<file path="src/rtl/alu_issue.sv">
// alu_issue: RV32I ID->EX issue stage; decodes ALU ops and queues them in a 2-entry skid buffer.
module alu_issue #(
  parameter int XLEN  = 32,
  parameter int CTR_W = 4
) (
  input  logic             clk,
  input  logic             rst,
  input  logic             flush,
  input  logic             in_valid,
  output logic             in_ready,
  input  logic [31:0]      instr,
  input  logic [XLEN-1:0]  pc,
  input  logic [XLEN-1:0]  rs1_data,
  input  logic [XLEN-1:0]  rs2_data,
  output logic             out_valid,
  input  logic             out_ready,
  output logic [CTR_W-1:0] ctr,
  output logic [XLEN-1:0]  a,
  output logic [XLEN-1:0]  b,
  output logic [4:0]       rd,
  output logic             illegal
);
  typedef struct packed {
    logic [CTR_W-1:0] ctr;
    logic [XLEN-1:0]  a;
    logic [XLEN-1:0]  b;
    logic [4:0]       rd;
    logic             illegal;
  } op_t;
  op_t d, m, s;
  logic m_v, s_v, acc, drn;
  logic [6:0] opc, f7;
  logic [2:0] f3;
  logic [CTR_W-1:0] alu_f3;
  logic [XLEN-1:0] i_imm, s_imm, u_imm, shamt;
  assign opc   = instr[6:0];
  assign f3    = instr[14:12];
  assign f7    = instr[31:25];
  assign i_imm = {{(XLEN-12){instr[31]}}, instr[31:20]};
  assign s_imm = {{(XLEN-12){instr[31]}}, instr[31:25], instr[11:7]};
  assign u_imm = {instr[31:12], 12'b0};
  assign shamt = {{(XLEN-5){1'b0}}, instr[24:20]};
  always_comb begin
    case (f3)
      3'b000:  alu_f3 = 4'd0;
      3'b001:  alu_f3 = 4'd2;
      3'b010:  alu_f3 = 4'd3;
      3'b011:  alu_f3 = 4'd4;
      3'b100:  alu_f3 = 4'd5;
      3'b101:  alu_f3 = 4'd6;
      3'b110:  alu_f3 = 4'd8;
      default: alu_f3 = 4'd9;
    endcase
  end
  always_comb begin
    d = '0;
    d.rd = instr[11:7];
    case (opc)
      7'b0110011: begin
        d.a = rs1_data;
        d.b = rs2_data;
        d.ctr = f7 == 7'b0100000 ? (f3 == 3'b000 ? 4'd1 : 4'd7) : alu_f3;
        d.illegal = f7 == 7'b0100000 ? (f3 != 3'b000 && f3 != 3'b101) : f7 != 7'b0;
      end
      7'b0010011: begin
        d.a = rs1_data;
        d.b = f3[1:0] == 2'b01 ? shamt : i_imm;
        d.ctr = (f3 == 3'b101 && f7 == 7'b0100000) ? 4'd7 : alu_f3;
        d.illegal = f3 == 3'b001 ? f7 != 7'b0
                  : (f3 == 3'b101 && f7 != 7'b0 && f7 != 7'b0100000);
      end
      7'b0110111: d.b = u_imm;
      7'b0010111: begin
        d.a = pc;
        d.b = u_imm;
      end
      7'b0000011: begin
        d.a = rs1_data;
        d.b = i_imm;
      end
      7'b0100011: begin
        d.a = rs1_data;
        d.b = s_imm;
        d.rd = 5'd0;
      end
      7'b1100011: begin
        d.a = rs1_data;
        d.b = rs2_data;
        d.rd = 5'd0;
        d.ctr = f3[2] ? (f3[1] ? 4'd4 : 4'd3) : 4'd1;
        d.illegal = f3[2:1] == 2'b01;
      end
      default: d.illegal = 1'b1;
    endcase
    if (d.illegal) begin
      d = '0;
      d.illegal = 1'b1;
    end
  end
  assign acc = in_valid & ~s_v;
  assign drn = m_v & out_ready;
  // S only fills while M is stalled, so in_ready is simply the registered ~S.valid.
  always_ff @(posedge clk) begin
    if (rst) begin
      m_v <= 1'b0;
      s_v <= 1'b0;
      m <= '0;
      s <= '0;
    end else if (flush) begin
      m_v <= 1'b0;
      s_v <= 1'b0;
    end else if (drn && s_v) begin
      m <= s;
      s_v <= 1'b0;
    end else if (drn) begin
      m_v <= acc;
      if (acc) m <= d;
    end else if (acc && !m_v) begin
      m <= d;
      m_v <= 1'b1;
    end else if (acc) begin
      s <= d;
      s_v <= 1'b1;
    end
  end
  assign in_ready  = ~s_v;
  assign out_valid = m_v;
  assign ctr       = m.ctr;
  assign a         = m.a;
  assign b         = m.b;
  assign rd        = m.rd;
  assign illegal   = m.illegal;
endmodule

</file>
<file path="config.mk">
export PLATFORM = ihp-sg13g2
export DESIGN_NAME = alu_issue
export DESIGN_NICKNAME = d
export VERILOG_FILES = /design/src/rtl/alu_issue.sv
export SDC_FILE = /design/constraint.sdc
export NUM_CORES = 1
export LEC_CHECK = 0
export BUFFER_PORTS_ARGS = -buffer_cell sg13g2_buf_4
export CAP_MARGIN = 20
export CORE_ASPECT_RATIO = 0.7
export CORE_UTILIZATION = 61
export CTS_BUF_LIST = sg13g2_buf_8
export DETAILED_ROUTE_END_ITERATION = 10
export GPL_ROUTABILITY_DRIVEN = 0
export MAX_ROUTING_LAYER = Metal4
export PLACE_DENSITY = 0.93
export SLEW_MARGIN = 20
export SYNTH_ARGS = -nofsm -noshare
export SYNTH_HDL_FRONTEND = slang
export SYNTH_SLANG_ARGS = --single-unit
</file>
<file path="constraint.sdc">
create_clock -name clk -period 4.2 [get_ports clk]
set_input_delay 0.84 -clock clk [delete_from_list [all_inputs] [get_ports clk]]
set_output_delay 0.84 -clock clk [all_outputs]
set_load 0.02 [all_outputs]
</file>
# Word-level counts from Yosys, hierarchy flattened
# Cells that the tools add are included.
[classes]
n_eq_ne = 19
n_mux = 21
bitwise = 7
n_reduce_logical = 23
[op_table]
columns = ["op", "n"]
rows = [
  ["74-bit two-way mux", 5],
  ["32-bit one-hot mux with 5 select lines", 1],
  ["32-bit one-hot mux with 2 select lines", 1],
  ["32-bit two-way mux", 1],
  ["7-bit by 6-bit equality test with 1-bit output (second input constant)", 4],
  ["4-bit one-hot mux with 7 select lines", 1],
  ["7-bit by 5-bit equality test with 1-bit output (second input constant)", 2],
  ["4-bit one-hot mux with 3 select lines", 1],
  ["3-bit equality test (second input constant)", 3],
  ["3-bit two-way mux", 3],
  ["4-bit two-way mux", 2],
  ["2-bit OR reduction", 4],
  ["7-bit by 2-bit equality test with 1-bit output (second input constant)", 1],
  ["7-bit equality test (second input constant)", 1],
  ["7-bit by 6-bit != test with 1-bit output (second input constant)", 1],
  ["7-bit nonzero test", 1],
  ["3-bit by 2-bit equality test with 1-bit output (second input constant)", 2],
  ["1-bit logical AND", 6],
  ["3-bit AND reduction", 2],
  ["3-bit nonzero test", 2],
  ["5-bit two-way mux", 1],
  ["1-bit inverter", 5],
  ["5-bit AND reduction", 1],
  ["5-bit OR reduction", 1],
  ["other kinds (13)", 18],
]
[word_totals]
regBits = 150
input_bits = 133
word_cells = 82

# Longest topological paths before layout
# Gate-level depths: netlist of run 1.
[logic_depth]
word_depth = 9
ltp_mapped = 11

# Worst setup path before layout of run 1
# Ideal clock, no wire load.
[synth_timing]
kind = "input -> register"
start = "in instr[6]"
end = "reg m (netlist bit a[1])"
setup_time_ns = 0.139
arrival_ns = 1.906
required_time_ns = 4.061
slack_ns = 2.155
path_stages = 9
path_buffers = 3
cell_sequence = "buf_8 nand2b_1 buf_4 nor4_2 buf_8 and2_2 a21o_2 nand4_1 a221oi_1"
[synth_via]
elab_chain_cells = 7
elab_cells_between_ends = 16
cone_classes = "eq/ne: 7; mux: 7; reduce/logical: 2"
[synth_rtl]
columns = ["element", "line_no", "text"]
rows = [
  ["start, declared", "11", "input logic [31:0] instr,"],
  ["7-bit by 6-bit equality test with 1-bit output (tied with other cells)", "58", "case (opc)"],
  ["4-bit OR reduction (no source line) / 5-bit OR reduction (equally long branches)", "-", ""],
  ["1-bit one-hot mux with 4 select lines / 32-bit one-hot mux with 2 select lines (equally long branches)", "58", ""],
  ["74-bit two-way mux *", "95", "if (d.illegal) begin"],
  ["74-bit two-way mux (on tied branches)", "118, 117", ""],
  ["74-bit two-way mux *", "115", "end else if (drn) begin"],
  ["74-bit two-way mux *", "112", "end else if (drn && s_v) begin"],
  ["end signal, assigned", "113", "m <= s;"],
  ["end, declared", "30", "op_t d, m, s;"],
]
# Every way passes the cells marked *; elsewhere a longest branch is shown, timed or not. The select of a mux whose other input is x is not followed.
# A chain may end at the register's enable or synchronous reset.

# Worst setup path after layout of run 1
[layout_timing]
start = "in instr[0]"
end = "reg m (netlist bit b[9])"
[layout_via]
elab_chain_cells = 7
elab_cells_between_ends = 17
cone_classes = "eq/ne: 7; mux: 7; reduce/logical: 3"
[layout_rtl]
columns = ["element", "line_no"]
rows = [
  ["7-bit by 6-bit equality test with 1-bit output (tied with other cells)", "58"],
  ["4-bit OR reduction (no source line) / 2-bit OR reduction (equally long branches)", "-"],
  ["1-bit one-hot mux with 4 select lines / 32-bit one-hot mux with 5 select lines (equally long branches)", "58"],
  ["74-bit two-way mux *", "95"],
  ["74-bit two-way mux (on tied branches)", "118, 117"],
  ["74-bit two-way mux *", "115"],
  ["74-bit two-way mux *", "112"],
]
# Marked as above.

==> metrics.cfg, run 1 <==
[cts]
numCtsBuffers=49
cts_resized=0
htreeDepth=5
cts_buffer_depth=3
cts_root_buf=buf_8
cts_setup_buffers=0
insertion_delay_ns=0.30
clk_pin_slew_ns=0.03
cts_sinks=150
cts_tree=built
cts_hold_buf=0

[setup_path]
crit_buf_inv=6
crit_chain=buf_4 > and2_1 > nand3b_1 > nand2_1 > or2_1 > buf_1 > buf_1 > buf_1 > buf_1 > buf_1 > nand4_1 > a221oi_1
path_max_fanout=8
worstSetupStartpointType=input pin
worstPathRequired_ns=4.36
cp-end-kind=flop
cp_top_family=simple AND/OR/NAND/NOR gates
critical_path_class=input pin to flop
arrival_ns=3.00
slowest_delay_ns=0.35
crit_top_cell=buf_1
cp_slowest_cell=nand3b_1
ff2ff_setup_slack_ns=2.08

[detailed_routing]
vias=9179
drt-total-wl_um=40300
drcViolationCount=0
dr.pass1.iters=4
first_iter_violations=695
route.antenna.remaining_nets=0
vias_per_cell=6.309
wl_per_cell_um=27.70

[floorplanning]
rows=35
io_pins=209
start_util_pct=62.42
core_area_mm2=0.02540
die_w_um=227.7
die_h_um=169.9
dieArea_mm2=0.03868
taps=0

[power_and_ir_drop]
peakVddDrop_v=0.004685
p_leak_nw=445.5
power_density_mw_per_mm2=174.6

[global_routing]
grtUsageTotal_pct=19.06
use_metal4_pct=0.8931
grt_pass1_vias=9190
use_metal3_pct=21.91
grt_max_degree=17
grt_pass1_wl_um=62730
busiest_layer=Metal2
grt_overflow=0
grt_antenna_before_repair=0
gr-usage-metal2_pct=33.56

[flow_run]
maxCapViolations=0

[synth]
netlist_instances=1020
synthSimpleGateAreaFrac_pct=20.96
syn_area_mm2=0.01586
ys_ff_latch=150
ys_seq_area_share_pct=46.35
yosysTopAreaCell=dfrbpq_1
yosysWarnings=1
synthTopCellsByCount=dfrbpq_1 (150), nand2_1 (148), a21oi_1 (113)
synth_top_area_share_pct=46.35
synth_compound_gate_area_share_pct=21.46
synth_ff_type=dfrbpq_1
synth_xor_area_share_pct=0.09155
synth.area.top_cells=dfrbpq_1 (46%), nand4_1 (7.3%), a221oi_1 (6.9%), nand2_1 (6.8%), a21oi_1 (6.5%)
synth_comb_area_leader=compound AO/OA/AOI/OAI gates
yosys.cell_types.count=33
synth.most_common_cell=dfrbpq_1
syn_avg_cell_area_um2=15.55
synthMuxAreaShare_pct=0

[sta]
rsz0062_at_grt=no
finalHoldViolCount=0
finalMaxSlewViolations=0
post-route-period-util_pct=67.49
final.setup.tns_ns=0
drv_fanout=1
finClkSkew_ns=0.008512
tightest_slew_ns=0.5485
setup_violations=0
min_period_ns=2.834
slew_headroom_pct=78.12
max_freq_ghz=0.3528

[run_status]
violations=fanout limit
outcome=complete, but fails checks

[finish]
layout-drive-gt1-share_pct=22.47
fin_nets=1580
multi_input_area_mm2=0.006742
area_growth_syn_to_layout_pct=31.65
regArea_mm2=0.007348
final_util_pct=82.18
diodes=0
fillers=970

[worst_hold_path]
holdCritPathClass=flop to flop

[place]
dpl.hpwl_um=31820
io_buffer_count=208

==> final cells by class <==
type                       instances  area share [%]
clock buffer                      49           5.537
sequential                       150           35.20
multi-input combinational        664           32.30
timing repair buffer             342           19.14
clock inverter                    10          0.2608
tie                              150           5.215
inverter                          90           2.347
==> cells by family (layout without fill, tap and decap cells) <==
group | count (synthesis) | count (layout)
AND/OR/NAND/NOR | 357 | 357
AO/OA/AOI/OAI | 306 | 306
buffers and inverters | 205 | 491
flip-flops | 150 | 150
other | 1 | 150
XOR/XNOR | 1 | 1
==> routing by layer <==
metal	routed length [um]	share of wire [%]	up-vias
Metal5	0	0	-
Metal4	2468	6.1	0
Metal3	17880	44	467
Metal2	19960	50	4210
Metal1	-	-	4502
==> metrics by stage <==
stage	setup slack [ns]	cells	hold WS [ns]	power, mW	area (um^2)
detailed placement	1.199	1396	0.2763	2.326	19660
global route	1.254	1455	0.2968	3.731	20870
CTS	1.479	1455	0.2828	3.633	20870
finish	1.366	1455	0.2836	3.645	20870
global placement	1.381	1396	0.2706	2.317	19660
floorplan	2.155	1169	0.2613	2.163	16940
==> flip-flops by register name, indices dropped and copies added (netlist names) <==
signal	cells
s	74
rd	5
b	32
a	32
s_v	1
ctr	4
out_valid	1
illegal	1
==> final timing paths <==
| path | from | to | cells after the start |
|---|---|---|---|
| setup / recovery | instr[0] | b[9] | 12 |
| setup reg to reg | out_valid | s[42] | 7 |
| hold reg to reg | s[10] | s[10] | 2 |
| hold / removal | s[10] | s[10] | 2 |
==> report_power, final <==
group,internal [mW],switching (mW)
combinational,0.143,0.166
sequential,1.99,0.0190
clock,0.860,0.465
total,2.99,0.650
==> worst register-to-register path, stage by stage, from the launching register on <==
cell	delay, ns
dfrbpq_1	0.25
nand2_1	0.15
nor4_2	0.21
nor2b_1	0.31
nand4_1	0.47
buf_1	0.26
buf_1	0.19
o21ai_1	0.15
==> cell usage in the layout, fill, tap and decap left out, types with 5 or more instances in the layout <==
master	count
buf_4	208
o21ai_1	60
and2_2	30
inv_1	100
nor4_1	6
nor3_1	7
tiehi	150
buf_8	49
a221oi_1	75
nand2_1	148
nand4_1	107
nand2b_1	5
a22oi_1	25
and2_1	5
a21o_2	30
a21oi_1	113
buf_1	132
nor2_1	7
nand3_1	13
dfrbpq_1	150
nor2b_1	6
No activity file was read; power rests on OpenSTA's default activity.
==> run 2: changes to the inputs <==
--- a/config.mk
+++ b/config.mk
@@ -8,12 +8,12 @@
 export BUFFER_PORTS_ARGS = -buffer_cell sg13g2_buf_4
 export CAP_MARGIN = 20
 export CORE_ASPECT_RATIO = 0.7
-export CORE_UTILIZATION = 61
+export CORE_UTILIZATION = 51
 export CTS_BUF_LIST = sg13g2_buf_8
 export DETAILED_ROUTE_END_ITERATION = 10
 export GPL_ROUTABILITY_DRIVEN = 0
 export MAX_ROUTING_LAYER = Metal4
-export PLACE_DENSITY = 0.93
+export PLACE_DENSITY = 0.83
 export SLEW_MARGIN = 20
 export SYNTH_ARGS = -nofsm -noshare
 export SYNTH_HDL_FRONTEND = slang
==> constraint.sdc (replaced) <==
create_clock -name clk -period 2.3 [get_ports clk]
set_input_delay 0.46 -clock clk [delete_from_list [all_inputs] [get_ports clk]]
set_output_delay 0.46 -clock clk [all_outputs]
set_load 0.02 [all_outputs]
==> metrics.cfg, run 2 (synthesized netlist as in run 1, its figures left out) <==
[detailed_routing]
first_iter_violations=673
drt-total-wl_um=40400
dr.pass1.iters=7
drcViolationCount=0
wl_per_cell_um=27.23
vias_per_cell=6.063
route.antenna.remaining_nets=0
vias=8998

[setup_path]
crit_chain=buf_4 > nor4_2 > and2_1 > o21ai_1 > a221oi_1 > buf_1 > buf_1 > nand4_1 > a221oi_1
slowest_delay_ns=0.26
critical_path_class=input pin to flop
worstPathRequired_ns=2.46
arrival_ns=2.06
cp-end-kind=flop
path_max_fanout=8
worstSetupStartpointType=input pin
cp_slowest_cell=a221oi_1

[power_and_ir_drop]
power_frac_comb_pct=8.5
p_leak_nw=705.6
pwr-share-seq_pct=55.2
peakVddDrop_v=0.006826
netSwitchingPower_mw=1.177
switching_share_pct=17.70
power.internal_mw=5.472
p_clk_share_pct=36.3
power_density_mw_per_mm2=314.9

[sta]
finClkSkew_ns=0.009041
finalHoldViolCount=0
rsz0062_at_grt=no
setup_violations=0
finalMaxSlewViolations=0
post-route-period-util_pct=82.50
drv_fanout=1
tightest_slew_ns=0.4959
final.setup.tns_ns=0
max_freq_ghz=0.5270
min_period_ns=1.897
slew_headroom_pct=80.22

[place]
dpl.hpwl_um=32580
io_buffer_count=208
post_dp_cell_area_mm2=0.01991

[global_routing]
grt_overflow=0
grt_pass1_vias=9345
grtUsageTotal_pct=16.55
grt_pass1_wl_um=62870
grt_antenna_before_repair=0
grt_max_degree=17

[floorplanning]
die_h_um=182.5
taps=0
die_w_um=245.7
dieArea_mm2=0.04485
rows=38
io_pins=209
core_area_mm2=0.03020
start_util_pct=52.51

[finish]
final_common_cell=buf_4
largest_reg_flops=74
largest-register=s
diodes=0
layout_common_cells=buf_4 (210), dfrbpq_1 (150), tiehi (150)
area_growth_syn_to_layout_pct=33.20
layout-drive-gt1-share_pct=22.91
final_cell_area_mm2=0.02112
fin_nets=1609

[cts]
insertion_delay_ns=0.31
clk_pin_slew_ns=0.02
cts_resized=0
cts_setup_buffers=0
cts_tree=built
numCtsBuffers=49
htreeDepth=5
cts_sinks=150
cts_buffer_depth=3
cts_hold_buf=0
cts_root_buf=buf_8

[flow_run]
maxCapViolations=0

[worst_hold_path]
holdCritPathClass=flop to flop

[run_status]
outcome=complete, but fails checks
violations=fanout limit

run 2: changes by cell type in the layout (fill, tap and decap cells not counted), sizes merged:
| cell | previous run | this run |
|---|---|---|
| buf | 391 | 420 |
run 2: per-stage QoR:
step | util, % | std cells | total power [mW] | setup WS, ns | hold WS, ns
after floorplan | - | 1169 | 3.949 | 0.6350 | 0.2613
after global placement | 65.93 | 1425 | 4.245 | 0.2086 | 0.2705
after detailed placement | 65.93 | 1425 | 4.256 | 0.1463 | 0.2754
after CTS | 69.94 | 1484 | 6.652 | 0.4675 | 0.2821
after global routing | 69.94 | 1484 | 6.848 | 0.2772 | 0.2984
final | 69.94 | 1484 | 6.650 | 0.4026 | 0.2821
run 2: path summary, 6_finish.rpt:
check                 start  endpoint  slack, ns  cells after the start
setup / recovery  instr[29]     b[19]       0.40                      9
hold / removal        s[12]     s[12]       0.28                      2
setup reg to reg  out_valid     s[26]       0.57                      8
hold reg to reg       s[12]     s[12]       0.28                      2
run 2: final cells by class:
type / count / area [um^2]
timing repair buffer: 371 / 4240
fill: 1469 / 9079
tie: 150 / 1089
inverter: 90 / 489.9
sequential: 150 / 7348
clock buffer: 49 / 1156
clock inverter: 10 / 54.43
multi-input combinational: 664 / 6742
run 2: power by group through the flow:
stage | clock [mW] | combinational (mW) | sequential (mW)
after floorplan | 0 | 0.216 | 3.73
after global routing | 2.56 | 0.616 | 3.68
after global placement | 0 | 0.546 | 3.70
final | 2.41 | 0.567 | 3.67
after CTS | 2.42 | 0.561 | 3.67
after detailed placement | 0 | 0.556 | 3.70
run 2: worst max-delay path, delay by kind of cell:
kind	cells	cell delay [ns]
AOI/OAI and AO/OA	3	0.52
buffers and inverters	3	0.53
and+or+nand+nor	3	0.53
run 2: per-layer routing:
| metal | track usage (%) | wire (um) | up-vias |
|---|---|---|---|
| Metal5 | - | 0 | - |
| Metal4 | 0.2554 | 1702 | 0 |
| Metal3 | 19.56 | 18520 | 300 |
| Metal2 | 28.92 | 20180 | 4135 |
| Metal1 | - | - | 4563 |
==> run 3: changes to the inputs <==
--- a/config.mk
+++ b/config.mk
@@ -5,15 +5,16 @@
 export SDC_FILE = /design/constraint.sdc
 export NUM_CORES = 1
 export LEC_CHECK = 0
+export ABC_AREA = 1
 export BUFFER_PORTS_ARGS = -buffer_cell sg13g2_buf_4
 export CAP_MARGIN = 20
 export CORE_ASPECT_RATIO = 0.7
-export CORE_UTILIZATION = 51
+export CORE_UTILIZATION = 57
 export CTS_BUF_LIST = sg13g2_buf_8
 export DETAILED_ROUTE_END_ITERATION = 10
 export GPL_ROUTABILITY_DRIVEN = 0
 export MAX_ROUTING_LAYER = Metal4
-export PLACE_DENSITY = 0.83
+export PLACE_DENSITY = 0.88
 export SLEW_MARGIN = 20
 export SYNTH_ARGS = -nofsm -noshare
 export SYNTH_HDL_FRONTEND = slang
==> constraint.sdc (replaced) <==
create_clock -name clk -period 2 [get_ports clk]
set_input_delay 0.4 -clock clk [delete_from_list [all_inputs] [get_ports clk]]
set_output_delay 0.4 -clock clk [all_outputs]
set_load 0.02 [all_outputs]
==> metrics.cfg, run 3 <==
[sta]
holdWs_ns=0.3100
finalMaxSlewViolations=0
final.setup.tns_ns=0
finClkSkew_ns=0.006444
drv_fanout=1
min_period_ns=1.665
tightest_slew_ns=0.2715
worst_slack_ns=0.3354
post-route-period-util_pct=83.23
slew_headroom_pct=89.17
rsz0062_at_grt=no
setup_violations=0
finalHoldViolCount=0
max_freq_ghz=0.6008

[detailed_routing]
vias_per_cell=5.801
wl_per_cell_um=25.46
dr.pass1.iters=5
vias=9015
route.antenna.remaining_nets=0
drt-metal2-wl_um=20710
first_iter_violations=610
wl_metal3_um=17250
drcViolationCount=0
drt-total-wl_um=39570
wl_metal4_um=1604

[finish]
final_cell_area_mm2=0.02101
final_cells=1554
largest_reg_flops=74
layout_common_cells=a21oi_1 (227), buf_4 (212), o21ai_1 (192)
fin_nets=1679
layout-drive-gt1-share_pct=19.31
fillers=1132
diodes=0
final_util_pct=78.26
area_growth_syn_to_layout_pct=34.50
final_common_cell=a21oi_1
largest-register=s

[power_and_ir_drop]
power_density_mw_per_mm2=369.5
p_total_mw=7.763
peakVddDrop_v=0.01268
p_leak_nw=524.5

[run_status]
outcome=complete, but fails checks
violations=fanout limit

[cts]
cts_buffer_depth=3
cts_resized=0
cts_setup_buffers=0
insertion_delay_ns=0.30
clk_pin_slew_ns=0.03
htreeDepth=5
cts_tree=built
cts_root_buf=buf_8
numCtsBuffers=49
cts_hold_buf=0
cts_sinks=150

[floorplanning]
die_h_um=173.5
io_pins=209
rows=36
core_area_mm2=0.02685
dieArea_mm2=0.04040
start_util_pct=58.18
taps=0
die_w_um=232.9

[place]
place_ws_ns=0.1003
dpl.cell_count=1495
dpl.hpwl_um=31360
post_dp_cell_area_mm2=0.01980
io_buffer_count=208

[global_routing]
grt_max_degree=17
grt_pass1_vias=9136
grt_overflow=0
grt_pass1_wl_um=62090
grtUsageTotal_pct=17.82
grt_antenna_before_repair=0

[synth]
ys_ff_latch=150
synth_top_area_share_pct=47.04
synth.area.top_cells=dfrbpq_1 (47%), a21oi_1 (13%), o21ai_1 (11%), nand3_1 (7.9%), nand2_1 (6.9%)
synth_xor_area_share_pct=0
synthSimpleGateAreaFrac_pct=17.63
yosysWarnings=1
yosysTopAreaCell=dfrbpq_1
netlist_instances=1073
synthTopCellsByCount=a21oi_1 (227), o21ai_1 (192), dfrbpq_1 (150)
ys_seq_area_share_pct=47.04
synthMuxAreaShare_pct=0
synth.most_common_cell=a21oi_1
synth_ff_type=dfrbpq_1
syn_area_mm2=0.01562
synth_comb_area_leader=compound AO/OA/AOI/OAI gates
syn_avg_cell_area_um2=14.56
yosys.cell_types.count=27
synth_compound_gate_area_share_pct=24.67

[setup_path]
cp-end-kind=flop
arrival_ns=1.84
worst-r2r-cell-count=9
path_max_fanout=7
critical_path_class=input pin to flop
worstSetupStartpointType=input pin
worstPathRequired_ns=2.18

[worst_hold_path]
holdCritPathClass=input pin to flop
holdPathStages=3

[flow_run]
maxCapViolations=0

[run 3: path summary, 6_finish.rpt]
check | slack (ns) | startpoint | end
min reg2reg | 0.33 | s[32] | s[32]
max reg2reg | 0.49 | s_v | s[9]
min | 0.31 | in_valid | s_v
max | 0.34 | instr[4] | b[23]
[run 3: cells by family after synthesis]
group,after synthesis
AOI/OAI and AO/OA,423
buffers and inverters,166
DFF,150
other,1
and+or+nand+nor,333
[run 3: cell type report]
cell class	count	area, um^2	area share, %
clock inverters	10	54.43	0.2591
repair buffers	376	4378	20.84
tie cells	150	1089	5.182
flip-flops and latches	150	7348	34.98
clock buffers	49	1156	5.501
inverters	63	375.6	1.788
multi-input cells	756	6608	31.45
[run 3: report_power, final]
part | switching, mW | internal, mW
sequential | 0.0506 | 4.22
clock | 0.992 | 1.81
combinational | 0.376 | 0.316
[run 3: worst max-delay path: stages]
cell,delay [ns]
buf_4,0.07
inv_1,0.06
nor3_2,0.16
nand2_1,0.13
nor2b_1,0.10
nor2_1,0.06
nand3_1,0.10
nor2b_2,0.09
buf_2,0.14
buf_1,0.14
buf_1,0.17
nand3_1,0.14
a21oi_1,0.08
[run 3: routing by layer]
metal | up-vias | track usage, % | share of wire, %
Metal5 | - | - | 0
Metal3 | 289 | 19.98 | 44
Metal1 | 4608 | - | -
Metal2 | 4118 | 32.40 | 52
Metal4 | 0 | 0.4632 | 4.1
